## src/rtl/sap_ctrl_pkg.sv

```systemverilog
// rtl/sap_ctrl_pkg.sv - shared constants, control-word bit map and state types for the SAP-U sequencer
package sap_ctrl_pkg;

  localparam int OPW    = 4;
  localparam int CW_W   = 12;
  localparam int T_LAST = 6;

  // Control-word bit indices, MSB..LSB
  localparam int CW_PC_INC     = 11;
  localparam int CW_PC_OUT_N   = 10;
  localparam int CW_MAR_LOAD_N = 9;
  localparam int CW_RAM_OUT_N  = 8;
  localparam int CW_IR_LOAD_N  = 7;
  localparam int CW_IR_OUT_N   = 6;
  localparam int CW_A_LOAD_N   = 5;
  localparam int CW_A_OUT_N    = 4;
  localparam int CW_B_LOAD_N   = 3;
  localparam int CW_ALU_OUT_N  = 2;
  localparam int CW_ALU_SUB    = 1;
  localparam int CW_OUT_LOAD_N = 0;

  // Every active-low pin released, incrementer and subtract off
  localparam logic [CW_W-1:0] CW_IDLE = 12'b0111_1111_1101;

  localparam logic [OPW-1:0] OP_LDA = 4'h0;
  localparam logic [OPW-1:0] OP_ADD = 4'h1;
  localparam logic [OPW-1:0] OP_SUB = 4'h2;
  localparam logic [OPW-1:0] OP_OUT = 4'hE;
  localparam logic [OPW-1:0] OP_HLT = 4'hF;

  // T-state encodings as seen on the tstate output; 0 means not running
  localparam logic [2:0] T_IDLE = 3'd0;
  localparam logic [2:0] T1     = 3'd1;
  localparam logic [2:0] T2     = 3'd2;
  localparam logic [2:0] T3     = 3'd3;
  localparam logic [2:0] T4     = 3'd4;
  localparam logic [2:0] T5     = 3'd5;
  localparam logic [2:0] T6     = 3'd6;

  typedef enum logic [1:0] {
    ST_IDLE = 2'd0,
    ST_RUN  = 2'd1,
    ST_HALT = 2'd2
  } seq_state_e;

endpackage

```

## src/rtl/sap_control_sequencer_if.sv

```systemverilog
// rtl/sap_control_sequencer_if.sv - run/opcode in, control word and status out of the sequencer
interface sap_control_sequencer_if;
  import sap_ctrl_pkg::*;

  logic            run;
  logic [OPW-1:0]  opcode;
  logic [CW_W-1:0] cw;
  logic [2:0]      tstate;
  logic            halted;

  // The sequencer owns the control word and status
  modport master (
    input  run,
    input  opcode,
    output cw,
    output tstate,
    output halted
  );

  // The machine side supplies run and the IR opcode nibble
  modport slave (
    output run,
    output opcode,
    input  cw,
    input  tstate,
    input  halted
  );

endinterface

```

## src/rtl/sap_tstate_ring.sv

```systemverilog
// rtl/sap_tstate_ring.sv - six-phase T-state ring with idle, run and halt handling
module sap_tstate_ring
  import sap_ctrl_pkg::*;
(
  input  logic       clk,
  input  logic       clr_n,
  input  logic       run,
  input  logic       hlt_req,
  output seq_state_e state,
  output logic [2:0] tstate
);

  seq_state_e state_q, state_d;
  logic [2:0] t_q, t_d;

  // State and T-state registers; clear drops straight back to idle even mid-instruction
  always_ff @(posedge clk or negedge clr_n) begin
    if (!clr_n) begin
      state_q <= ST_IDLE;
      t_q     <= T_IDLE;
    end else begin
      state_q <= state_d;
      t_q     <= t_d;
    end
  end

  // Next state: run is only sampled at instruction boundaries, halt is sticky until clear
  always_comb begin
    state_d = state_q;
    t_d     = t_q;
    unique case (state_q)
      ST_IDLE: begin
        if (run) begin
          state_d = ST_RUN;
          t_d     = T1;
        end
      end
      ST_RUN: begin
        if (t_q == T4 && hlt_req) begin
          state_d = ST_HALT;
          t_d     = T_IDLE;
        end else if (t_q == 3'(T_LAST)) begin
          if (run) begin
            t_d = T1;
          end else begin
            state_d = ST_IDLE;
            t_d     = T_IDLE;
          end
        end else begin
          t_d = t_q + 3'd1;
        end
      end
      ST_HALT: begin
        state_d = ST_HALT;
        t_d     = T_IDLE;
      end
      default: begin
        state_d = ST_IDLE;
        t_d     = T_IDLE;
      end
    endcase
  end

  assign state  = state_q;
  assign tstate = t_q;

endmodule

```

## src/rtl/sap_control_sequencer.sv

```systemverilog
// rtl/sap_control_sequencer.sv - SAP-U T-state controller: ring counter plus opcode/T-state decoder
module sap_control_sequencer
  import sap_ctrl_pkg::*;
(
  input  logic                    clk,
  input  logic                    clr_n,
  sap_control_sequencer_if.master bus
);

  seq_state_e      state;
  logic [2:0]      tstate;
  logic            hlt_req;
  logic [CW_W-1:0] cw_d;

  assign hlt_req = (bus.opcode == OP_HLT);

  sap_tstate_ring u_ring (
    .clk     (clk),
    .clr_n   (clr_n),
    .run     (bus.run),
    .hlt_req (hlt_req),
    .state   (state),
    .tstate  (tstate)
  );

  // Control-word decode; each T-state enables at most one bus driver
  always_comb begin
    cw_d = CW_IDLE;
    if (state == ST_RUN) begin
      unique case (tstate)
        T1: begin
          cw_d[CW_PC_OUT_N]   = 1'b0;
          cw_d[CW_MAR_LOAD_N] = 1'b0;
        end
        T2: begin
          cw_d[CW_PC_INC] = 1'b1;
        end
        T3: begin
          cw_d[CW_RAM_OUT_N] = 1'b0;
          cw_d[CW_IR_LOAD_N] = 1'b0;
        end
        T4: begin
          if (bus.opcode == OP_LDA || bus.opcode == OP_ADD || bus.opcode == OP_SUB) begin
            cw_d[CW_IR_OUT_N]   = 1'b0;
            cw_d[CW_MAR_LOAD_N] = 1'b0;
          end else if (bus.opcode == OP_OUT) begin
            cw_d[CW_A_OUT_N]    = 1'b0;
            cw_d[CW_OUT_LOAD_N] = 1'b0;
          end
        end
        T5: begin
          if (bus.opcode == OP_LDA) begin
            cw_d[CW_RAM_OUT_N] = 1'b0;
            cw_d[CW_A_LOAD_N]  = 1'b0;
          end else if (bus.opcode == OP_ADD || bus.opcode == OP_SUB) begin
            cw_d[CW_RAM_OUT_N] = 1'b0;
            cw_d[CW_B_LOAD_N]  = 1'b0;
          end
        end
        T6: begin
          if (bus.opcode == OP_ADD || bus.opcode == OP_SUB) begin
            cw_d[CW_ALU_OUT_N] = 1'b0;
            cw_d[CW_A_LOAD_N]  = 1'b0;
            cw_d[CW_ALU_SUB]   = (bus.opcode == OP_SUB);
          end
        end
        default: cw_d = CW_IDLE;
      endcase
    end
  end

  assign bus.cw     = cw_d;
  assign bus.tstate = tstate;
  assign bus.halted = (state == ST_HALT);

endmodule
```

## src/flat_wrapper.sv

```systemverilog
// flat-port wrapper written by rule: the top's interface ports become plain ports
module sap_control_sequencer_flat import sap_ctrl_pkg::*;
  (clk, clr_n, bus_run, bus_opcode, bus_cw, bus_tstate, bus_halted);
  sap_control_sequencer_if bus_i ();
  input  logic clk;
  input  logic clr_n;
  input wire logic [$bits(bus_i.run)-1:0] bus_run;
  input wire logic [$bits(bus_i.opcode)-1:0] bus_opcode;
  output wire logic [$bits(bus_i.cw)-1:0] bus_cw;
  output wire logic [$bits(bus_i.tstate)-1:0] bus_tstate;
  output wire logic [$bits(bus_i.halted)-1:0] bus_halted;
  assign bus_i.run = bus_run;
  assign bus_i.opcode = bus_opcode;
  assign bus_cw = bus_i.cw;
  assign bus_tstate = bus_i.tstate;
  assign bus_halted = bus_i.halted;
  sap_control_sequencer u_core (.clk(clk), .clr_n(clr_n), .bus(bus_i));
endmodule
```

## config.mk

```make
export PLATFORM = asap7
export DESIGN_NAME = sap_control_sequencer_flat
export DESIGN_NICKNAME = d
export VERILOG_FILES = /design/src/rtl/sap_ctrl_pkg.sv /design/src/rtl/sap_control_sequencer_if.sv /design/src/rtl/sap_tstate_ring.sv /design/src/rtl/sap_control_sequencer.sv /design/src/flat_wrapper.sv
export SDC_FILE = /design/constraint.sdc
export NUM_CORES = 1
export LEC_CHECK = 0
export ABC_CLOCK_PERIOD_IN_PS = 170
export BUFFER_PORTS_ARGS = -buffer_cell BUFx2_ASAP7_75t_R
export CORE_MARGIN = 0.75
export CORE_UTILIZATION = 45
export CORNER = BC
export DETAILED_ROUTE_END_ITERATION = 10
export HOLD_SLACK_MARGIN = 2.0
export PLACE_DENSITY = 0.84
export SETUP_SLACK_MARGIN = 10.0
export SYNTH_ARGS = -nofsm -noshare
export SYNTH_HDL_FRONTEND = slang
export SYNTH_SLANG_ARGS = --single-unit
```

## constraint.sdc

```tcl
# times in ps, capacitances in fF
create_clock -name clk -period 170 [get_ports clk]
set_input_delay 34 -clock clk [delete_from_list [all_inputs] [get_ports clk]]
set_output_delay 34 -clock clk [all_outputs]
set_load 0.5 [all_outputs]
```

==> run summary, run 1 <==
measured slew at the worst slew-check pin: 41.3 ps
WP buf/inv: 2
Worst path slowest cell: DFFASRHQNx1
Seq/Total Area, Yosys: 0.244
CTS tree: done
DRC Markers: 0
nets: 130
vias in the first global route: 799
Port-buffer cells: 22
Post-Syn Area per Cell: 0.114 µm²
post-synth top area cell: DFFASRHQNx1
Skew-Pair Late Insertion Delay: 27 ps
largest net degree at the start of global routing: 11
total number of vias: 844
largest stage delay on the critical path: 55 ps
Worst setup SP type: flip-flop
Die Y: 5.65 µm
dpl ws: -12.3 ps
critical path class: reg2out
critical path arrival: 168 ps
clk root buf: BUFx2
Synth Instances: 68
DP Cell Count: 138
n_diodes: 0
Leak: 9.77 nW
Period Utilization, post-route: 1.19
row cnt: 15
GRT overflow: 0
post-synth cell types: 28
Initial Util: 0.467
Rel. slew slack: 0.871
RR Startpoint: u_core.u_ring.tstate[0]$_DFFE_PN0P_
RSZ-0062 raised after global routing: yes
Post-DRT Antenna Nets: 0
Top delay family on crit path: simple AND/OR/NAND/NOR gates
FF-to-FF path depth: 6
H-tree Lvls: 1
layout cell share with drive strength beyond 1: 0.582
YS warnings: 1
Die Area: 31.9 µm²
count of state elements after synthesis: 5
worst vdd ir: 0.0111 V
largest fanout on the critical path: 5
Max Cap Violations: 0
Yosys top cell area share: 0.244
Worst Hold Class: in2async
M2 WL: 74 µm
wire length on M4: 24 µm
WP depth: 5
DR vias/cell: 5.55
status: complete, but fails checks
endpoints failing setup: 13
worst reg2reg setup slack: 7 ps
Max Fclk: 4960 MHz
clock buffers created by TritonCTS: 3
first-pass GRT wire length: 316 µm
top post-synthesis cells by area: DFFASRHQNx1, OR3x1, NAND2x1, OA21x2, OR4x1
RePlAce Congestion: 0.520
DR WL M3: 106 µm
Cell Chain, Critical Path: INVx3 > NAND2x2 > OR3x1 > OR4x1 > BUFx2
failing checks: setup timing
Tmin final: 202 ps
core area: 16.6 µm²
mapped cell area: 7.76 µm²
Fin. Hold Viols: 0
r2r endpoint: u_core.u_ring.tstate[0]$_DFFE_PN0P_
area grow syn2layout: 73.1%
Pwr per Cell Area: 41,000 nW/µm²
Initial DRT Pass Iterations: 2
total global-route track usage: 0.0821
endpoint type of the worst setup path: output port
Setup WS post-layout: -31.7 ps
critical path required time: 136 ps
DR iter-0 viols: 4
wire per inst: 1.39 µm
Pwr Total: 0.551 mW
# IOs: 23
final WL: 212 µm
Slew Viols, Final: 0
clock-pin slew on the worst setup and hold paths: 10 ps
Final HPWL DP: 153 µm
clk sinks: 5
post-route insts no fill: 152
Clock Skew: 1.50 ps
die width: 5.65 µm
clk buf depth: 2
sequential cells by signal (all words and copies together), names as in the netlist:
name                  count
u_core.u_ring.state       2
u_core.u_ring.tstate      3
cell type report:
cell class	instances	area, µm²
multi-input combinational	48	5.10
timing repair buffer	50	4.49
fill	89	3.19
sequential	5	1.90
tap	30	0.875
inverter	10	0.554
clock buffer	4	0.292
tie	5	0.219
how the worst max path moves through the flow:
stage,slack (ps),to,start
floorplan,4,bus_cw[9],u_core.u_ring.tstate[2]$_DFFE_PN0P_
global placement,-11,bus_cw[9],bus_opcode[1]
detailed placement,-12,bus_cw[9],bus_opcode[1]
CTS,-31,bus_cw[1],u_core.u_ring.tstate[0]$_DFFE_PN0P_
global route,-37,bus_cw[0],u_core.u_ring.tstate[2]$_DFFE_PN0P_
finish,-32,bus_cw[0],u_core.u_ring.tstate[2]$_DFFE_PN0P_
routing by layer:
| layer | share of wire | vias up | GRT usage |
|---|---|---|---|
| M1 | - | 339 | - |
| M2 | 0.35 | 429 | 0.169 |
| M3 | 0.50 | 64 | 0.168 |
| M4 | 0.11 | 12 | 0.0349 |
| M5 | 0.028 | 0 | 0.0272 |
| M6 | 0 | 0 | 0 |
| M7 | 0 | - | 0 |
cells in the mapped netlist:
| library cell | instances |
|---|---|
| BUFx6f | 1 |
| AND2x2 | 2 |
| NAND2x1 | 8 |
| AND3x1 | 1 |
| OR3x2 | 1 |
| OR4x1 | 4 |
| OR2x2 | 2 |
| XNOR2x1 | 1 |
| NOR2x1 | 2 |
| TIEHIx1 | 1 |
| AND4x1 | 2 |
| BUFx3 | 1 |
| INVx3 | 1 |
| BUFx5 | 1 |
| OR3x1 | 9 |
| OR5x1 | 3 |
| AND2x4 | 1 |
| INVx2 | 1 |
| INVx4 | 1 |
| DFFASRHQNx1 | 5 |
| AO21x1 | 3 |
| AOI221x1 | 1 |
| AO32x1 | 2 |
| BUFx2 | 1 |
| OAI21x1 | 1 |
| OA21x2 | 4 |
| NAND3x1 | 1 |
| INVx1 | 7 |
metrics by stage:
step | hold slack [ps] | util | TNS [ps] | instance area, µm²
floorplan | 17.1 | - | 0 | 7.99
global placement | 33.6 | 0.703 | -32.8 | 11.7
detailed placement | 34.2 | 0.703 | -35.8 | 11.7
CTS | 2.55 | 0.758 | -260 | 12.6
global route | 12.8 | 0.808 | -366 | 13.4
finish | 13.2 | 0.808 | -301 | 13.4
kinds of logic (layout without fill, tap and decap cells):
| kind of cell | count (synthesis) | count (layout) | synth area share |
|---|---|---|---|
| compound gates | 11 | 11 | 0.158 |
| xor+xnor | 1 | 1 | 0.0226 |
| buf+inv | 14 | 64 | 0.122 |
| flops | 5 | 5 | 0.244 |
| other cells | 1 | 5 | 0.00564 |
| simple gates | 36 | 36 | 0.447 |
repair_timing:
action	CTS	global route
endpoints found under the hold margin	0	5
setup endpoints to repair	13	16
pin swaps	16	7
resized for setup	13	8
hold buffers	0	1
setup buffers	4	5
layout by cell type (no fill, tap or decap), drive strengths merged, types with 2 or more instances in the layout:
master     Yosys  final
NOR2           2      2
DFFASRHQN      5      5
OR4            4      4
OA21           4      4
INV           10     10
OR2            2      2
AO32           2      2
AO21           3      3
AND2           3      3
BUF            4     54
OR3           10     10
AND4           2      2
TIEHI          1      5
NAND2          8      8
OR5            3      3
where the power goes:
group	switching, mW	leakage, nW	internal [mW]
registers	0.0203	0.574	0.0634
logic	0.173	9.02	0.245
clock network	0.0189	0.174	0.0308
total	0.212	9.77	0.339
Note: power is estimated with default switching activity, not from simulation.
==> run 2: changes to the inputs <==
Settings changed: TNS_END_PERCENT from default to 50.
==> run 2 against run 1 <==
Against the previous run:
- the flow still finishes with violations (setup timing)
- non-clock buffer count unchanged
- count of clock-buffer cells in the layout did not move
- via count increased by 4.5%
- setup slack improved by 1.0 ps
- first-iteration DRC count rose by 25%
- core utilization down 0.79 points
- clock power fell by 3%
- sequential power rose by 2%
- die area is the same
- final area is 0.98% lower
- power rose by 2.2%
- critical endpoint is now bus_cw[5]
- largest cell class unchanged
==> run summary, run 2 (synthesized netlist as in run 1, its figures left out) <==
endpoint type of the worst setup path: output port
final WL: 216 µm
Final HPWL DP: 162 µm
CTS tree: done
# IOs: 23
DR vias/cell: 5.80
Period Utilization, post-route: 1.18
H-tree Lvls: 1
clock buffers created by TritonCTS: 3
die width: 5.65 µm
Skew-Pair Late Insertion Delay: 26 ps
RePlAce Congestion: 0.536
post-route cell area: 13.3 µm²
wire per inst: 1.42 µm
Pwr Total: 0.563 mW
first-pass GRT wire length: 327 µm
Setup WS post-layout: -30.7 ps
Tmin final: 201 ps
Port-buffer cells: 22
critical path arrival: 167 ps
Worst Hold Class: in2async
clk root buf: BUFx2
largest fanout on the critical path: 5
Fillers: 92
Initial Util: 0.467
Slew Viols, Final: 0
clock-pin slew on the worst setup and hold paths: 9 ps
clk sinks: 5
Die Area: 31.9 µm²
Clock Skew: 1.13 ps
Leak: 9.48 nW
row cnt: 15
worst vdd ir: 0.0121 V
nets: 130
vias in the first global route: 797
Max Cap Violations: 0
commonest non-fill, non-tap cells in the layout: BUFx3, BUFx2, OR3x1
DRC Markers: 0
Initial DRT Pass Iterations: 2
endpoints failing setup: 12
Fin. Hold Viols: 0
Rel. slew slack: 0.879
RSZ-0062 raised after global routing: yes
failing checks: setup timing
area grow syn2layout: 71.4%
largest net degree at the start of global routing: 6
commonest non-fill, non-tap cell in the layout: BUFx3
core area: 16.6 µm²
total global-route track usage: 0.0869
status: complete, but fails checks
n_diodes: 0
GRT overflow: 0
max reg flops: 3
Pwr per Cell Area: 42,400 nW/µm²
Post-DRT Antenna Nets: 0
total number of vias: 882
DR iter-0 viols: 5
clk buf depth: 2
layout cell share with drive strength beyond 1: 0.574
Die Y: 5.65 µm
Worst setup SP type: flip-flop
critical path required time: 136 ps
Max Fclk: 4980 MHz
critical path class: reg2out
DP Area: 12.0 µm²
measured slew at the worst slew-check pin: 38.7 ps
## run 2: changes by cell type in the layout (fill, tap and decap cells not counted)
| cell | before | now |
|---|---|---|
| BUFx6f | 5 | 4 |
| AND2x2 | 1 | 2 |
| BUFx2 | 16 | 17 |
| BUFx3 | 33 | 32 |
| INVx1 | 6 | 7 |
| AND2x4 | 2 | 1 |
| INVx3 | 2 | 1 |
| BUFx4f | 0 | 1 |
## run 2: through the flow
step / setup slack, ps / util / std cells / TNS, ps / hold slack, ps
global placement: -13.0 / 0.720 / 142 / -40.3 / 33.5
finish: -30.7 / 0.800 / 152 / -294 / 13.9
global route: -35.8 / 0.800 / 152 / -356 / 13.2
detailed placement: -13.6 / 0.720 / 142 / -45.1 / 34.0
CTS: -31.2 / 0.773 / 149 / -281 / 2.33
floorplan: 4.35 / - / 72 / 0 / 17.1
## run 2: final timing paths
path	cells after the start	slack (ps)	start	to
worst max-delay path	5	-31	u_core.u_ring.tstate[0]$_DFFE_PN0P_	bus_cw[5]
min in group clk	3	31	bus_run	u_core.u_ring.state[0]$_DFFE_PN0P_
max in group asynchronous	2	145	clr_n	u_core.u_ring.tstate[1]$_DFFE_PN0P_
worst max register to register	6	2	u_core.u_ring.tstate[0]$_DFFE_PN0P_	u_core.u_ring.tstate[0]$_DFFE_PN0P_
worst min register to register	3	69	u_core.u_ring.state[1]$_DFFE_PN0P_	u_core.u_ring.state[0]$_DFFE_PN0P_
worst min-delay path	2	14	clr_n	u_core.u_ring.state[0]$_DFFE_PN0P_
## run 2: layout make-up
cell class / instances / area (µm²) / share of cell area
clock buffers: 4 / 0.292 / 0.0219
inverters: 10 / 0.525 / 0.0395
multi-input cells: 48 / 5.04 / 0.379
flip-flops and latches: 5 / 1.90 / 0.143
well taps: 30 / 0.875 / 0.0658
tie cells: 5 / 0.219 / 0.0164
repair buffers: 50 / 4.45 / 0.334
## run 2: report_power, final
part	internal [mW]	switching, mW
logic	0.253	0.176
registers	0.0634	0.0218
clock network	0.0308	0.0176
total	0.347	0.216
## run 2: what timing repair did
item                                   in CTS  in global routing
cloned                                      0                  0
setup endpoints to repair                  14                 18
endpoints found under the hold margin       0                  4
hold buffers                                0                  1
setup buffers                               3                  2
pin swaps                                  12                  9
resized for setup                          14                  6
## run 2: critical path, cell delays in order (launching register included)
cell and delay [ps]:
DFFASRHQNx1 53, BUFx3 24, OR3x1 20, OA21x2 13
OR3x1 18, BUFx3 12
## run 2: layer usage
layer / track usage / routed length, µm
M7: 0 / 0
M4: 0.0276 / 24
M2: 0.172 / 71
M5: 0.0121 / 4
M6: 0 / 0
M3: 0.204 / 116
==> run 3: changes to the inputs <==
Settings changed: CELL_PAD_IN_SITES_DETAIL_PLACEMENT from default to 2, CELL_PAD_IN_SITES_GLOBAL_PLACEMENT from default to 2, CORE_UTILIZATION 45 to 28, PLACE_DENSITY 0.84 to 0.88, REMOVE_ABC_BUFFERS from default to 1.
==> run 3 against run 2 <==
Against the previous run:
- the run still ends with setup timing unresolved
- via count shrank 3.9%
- sequential share of layout area up 0.30 points
- first-iteration DRC count is 20% higher
- die area increased by 43%
- wire length up 25%
- global-route usage decreased by 0.71 points
- count of clock-buffer cells in the layout did not move
- setup slack got worse by 4.1 ps
- sequential power up 8.7%
- sequential cell count is the same
==> run summary, run 3 (synthesized netlist as in run 1, its figures left out) <==
status: complete, but fails checks
failing checks: setup timing
share of power burned in registers: 0.180
Post-DRT Antenna Nets: 0
Leak: 9.13 nW
critical path arrival: 171 ps
Max Cap Violations: 0
clk root buf: BUFx2
RSZ-0062 raised after global routing: yes
total number of vias: 848
Initial Util: 0.289
M2 WL: 96 µm
final core occ: 0.485
row cnt: 19
register area: 1.90 µm²
commonest non-fill, non-tap cell in the layout: BUFx3
Clock Skew: 1.18 ps
nets: 126
DR vias/cell: 5.44
Max Fclk: 4880 MHz
n_diodes: 0
Sw Pwr: 0.204 mW
Die Y: 6.76 µm
wire per inst: 1.73 µm
multi-input logic area: 4.93 µm²
switching part of the total: 0.396
DR WL M3: 150 µm
die width: 6.76 µm
clk buf depth: 2
DR iter-0 viols: 6
Final HPWL DP: 224 µm
GRT overflow: 0
Tmin final: 205 ps
Period Utilization, post-route: 1.20
endpoints failing setup: 12
clock-pin slew on the worst setup and hold paths: 9 ps
Skew-Pair Late Insertion Delay: 26 ps
area grow syn2layout: 67.8%
CTS tree: done
critical path class: reg2out
TNS Setup: -318 ps
core area: 26.9 µm²
largest fanout on the critical path: 5
Fillers: 202
hold_ws: 13.2 ps
largest net degree at the start of global routing: 7
Initial DRT Pass Iterations: 2
Pwr Total: 0.515 mW
Setup WS post-layout: -34.8 ps
commonest non-fill, non-tap cells in the layout: BUFx3, BUFx2, OR3x1
measured slew at the worst slew-check pin: 45.9 ps
layout cell share with drive strength beyond 1: 0.551
# IOs: 23
Rel. slew slack: 0.857
Fin. Hold Viols: 0
Worst Hold Class: in2async
wire length on M4: 11 µm
vias in the first global route: 895
clk sinks: 5
final WL: 270 µm
combinational power share: 0.723
DRC Markers: 0
Slew Viols, Final: 0
worst reg2reg setup slack: 0.8 ps
Die Area: 45.7 µm²
H-tree Lvls: 1
Pwr per Cell Area: 39,500 nW/µm²
clock buffers created by TritonCTS: 3
RePlAce Congestion: 0.508
total global-route track usage: 0.0799
worst vdd ir: 0.0131 V
Port-buffer cells: 22
Clk pwr share: 0.097
Worst setup SP type: flip-flop
critical path required time: 136 ps
max reg flops: 3
Internal Pwr Total: 0.311 mW
endpoint type of the worst setup path: output port
first-pass GRT wire length: 429 µm
## run 3: cell types whose count changed in the layout (fill, tap and decap cells not counted), sizes merged
cell,before,now
BUF,54,50
## run 3: area by class of cell
class | count | share of cell area
timing repair buffer | 46 | 0.308
sequential | 5 | 0.146
clock buffer | 4 | 0.0224
tie | 5 | 0.0168
tap | 38 | 0.0851
inverter | 10 | 0.0437
multi-input combinational | 48 | 0.379
## run 3: timing repair
item | CTS | global route
pin swaps | 15 | 7
endpoints found under the setup margin | 15 | 18
setup buffers | 3 | 1
gates resized for setup | 12 | 7
endpoints found under the hold margin | 2 | 0
hold buffers | 1 | 0
## run 3: worst paths after layout
check                                               startpoint                             endpoint  cells after the start
min in group clk                                       bus_run   u_core.u_ring.state[0]$_DFFE_PN0P_                      3
max in group asynchronous                                clr_n  u_core.u_ring.tstate[1]$_DFFE_PN0P_                      2
setup / recovery           u_core.u_ring.tstate[2]$_DFFE_PN0P_                            bus_cw[0]                      5
hold reg to reg             u_core.u_ring.state[1]$_DFFE_PN0P_   u_core.u_ring.state[0]$_DFFE_PN0P_                      3
setup reg to reg           u_core.u_ring.tstate[0]$_DFFE_PN0P_  u_core.u_ring.tstate[0]$_DFFE_PN0P_                      6
hold / removal                                           clr_n   u_core.u_ring.state[1]$_DFFE_PN0P_                      2
## run 3: stage by stage
stage	area (µm²)	setup slack (ps)	std cells
floorplan	7.51	-16.9	68
global placement	11.9	-11.7	147
detailed placement	11.9	-13.1	147
CTS	12.8	-35.2	155
global route	13.0	-39.7	156
finish	13.0	-34.8	156
## run 3: per-layer routing
metal / part of all wire / track usage
M2: 0.36 / 0.156
M7: 0 / 0
M4: 0.041 / 0.0242
M5: 0.044 / 0.0191
M3: 0.56 / 0.184
M6: 0 / 0
## run 3: critical path, cell delays in order (launching register included)
cell and delay [ps]:
DFFASRHQNx1 57, INVx3 11, NAND2x1 9, OR3x1 25, OR4x1 27, BUFx2 15
## run 3: power by group through the flow
stage | Sequential (mW) | Combinational [mW] | Clock (mW)
final | 0.0926 | 0.372 | 0.0498
after global routing | 0.0939 | 0.390 | 0.0530
after CTS | 0.0925 | 0.359 | 0.0500
after detailed placement | 0.0951 | 0.322 | 0
after global placement | 0.0942 | 0.314 | 0
after floorplan | 0.113 | 0.152 | 0
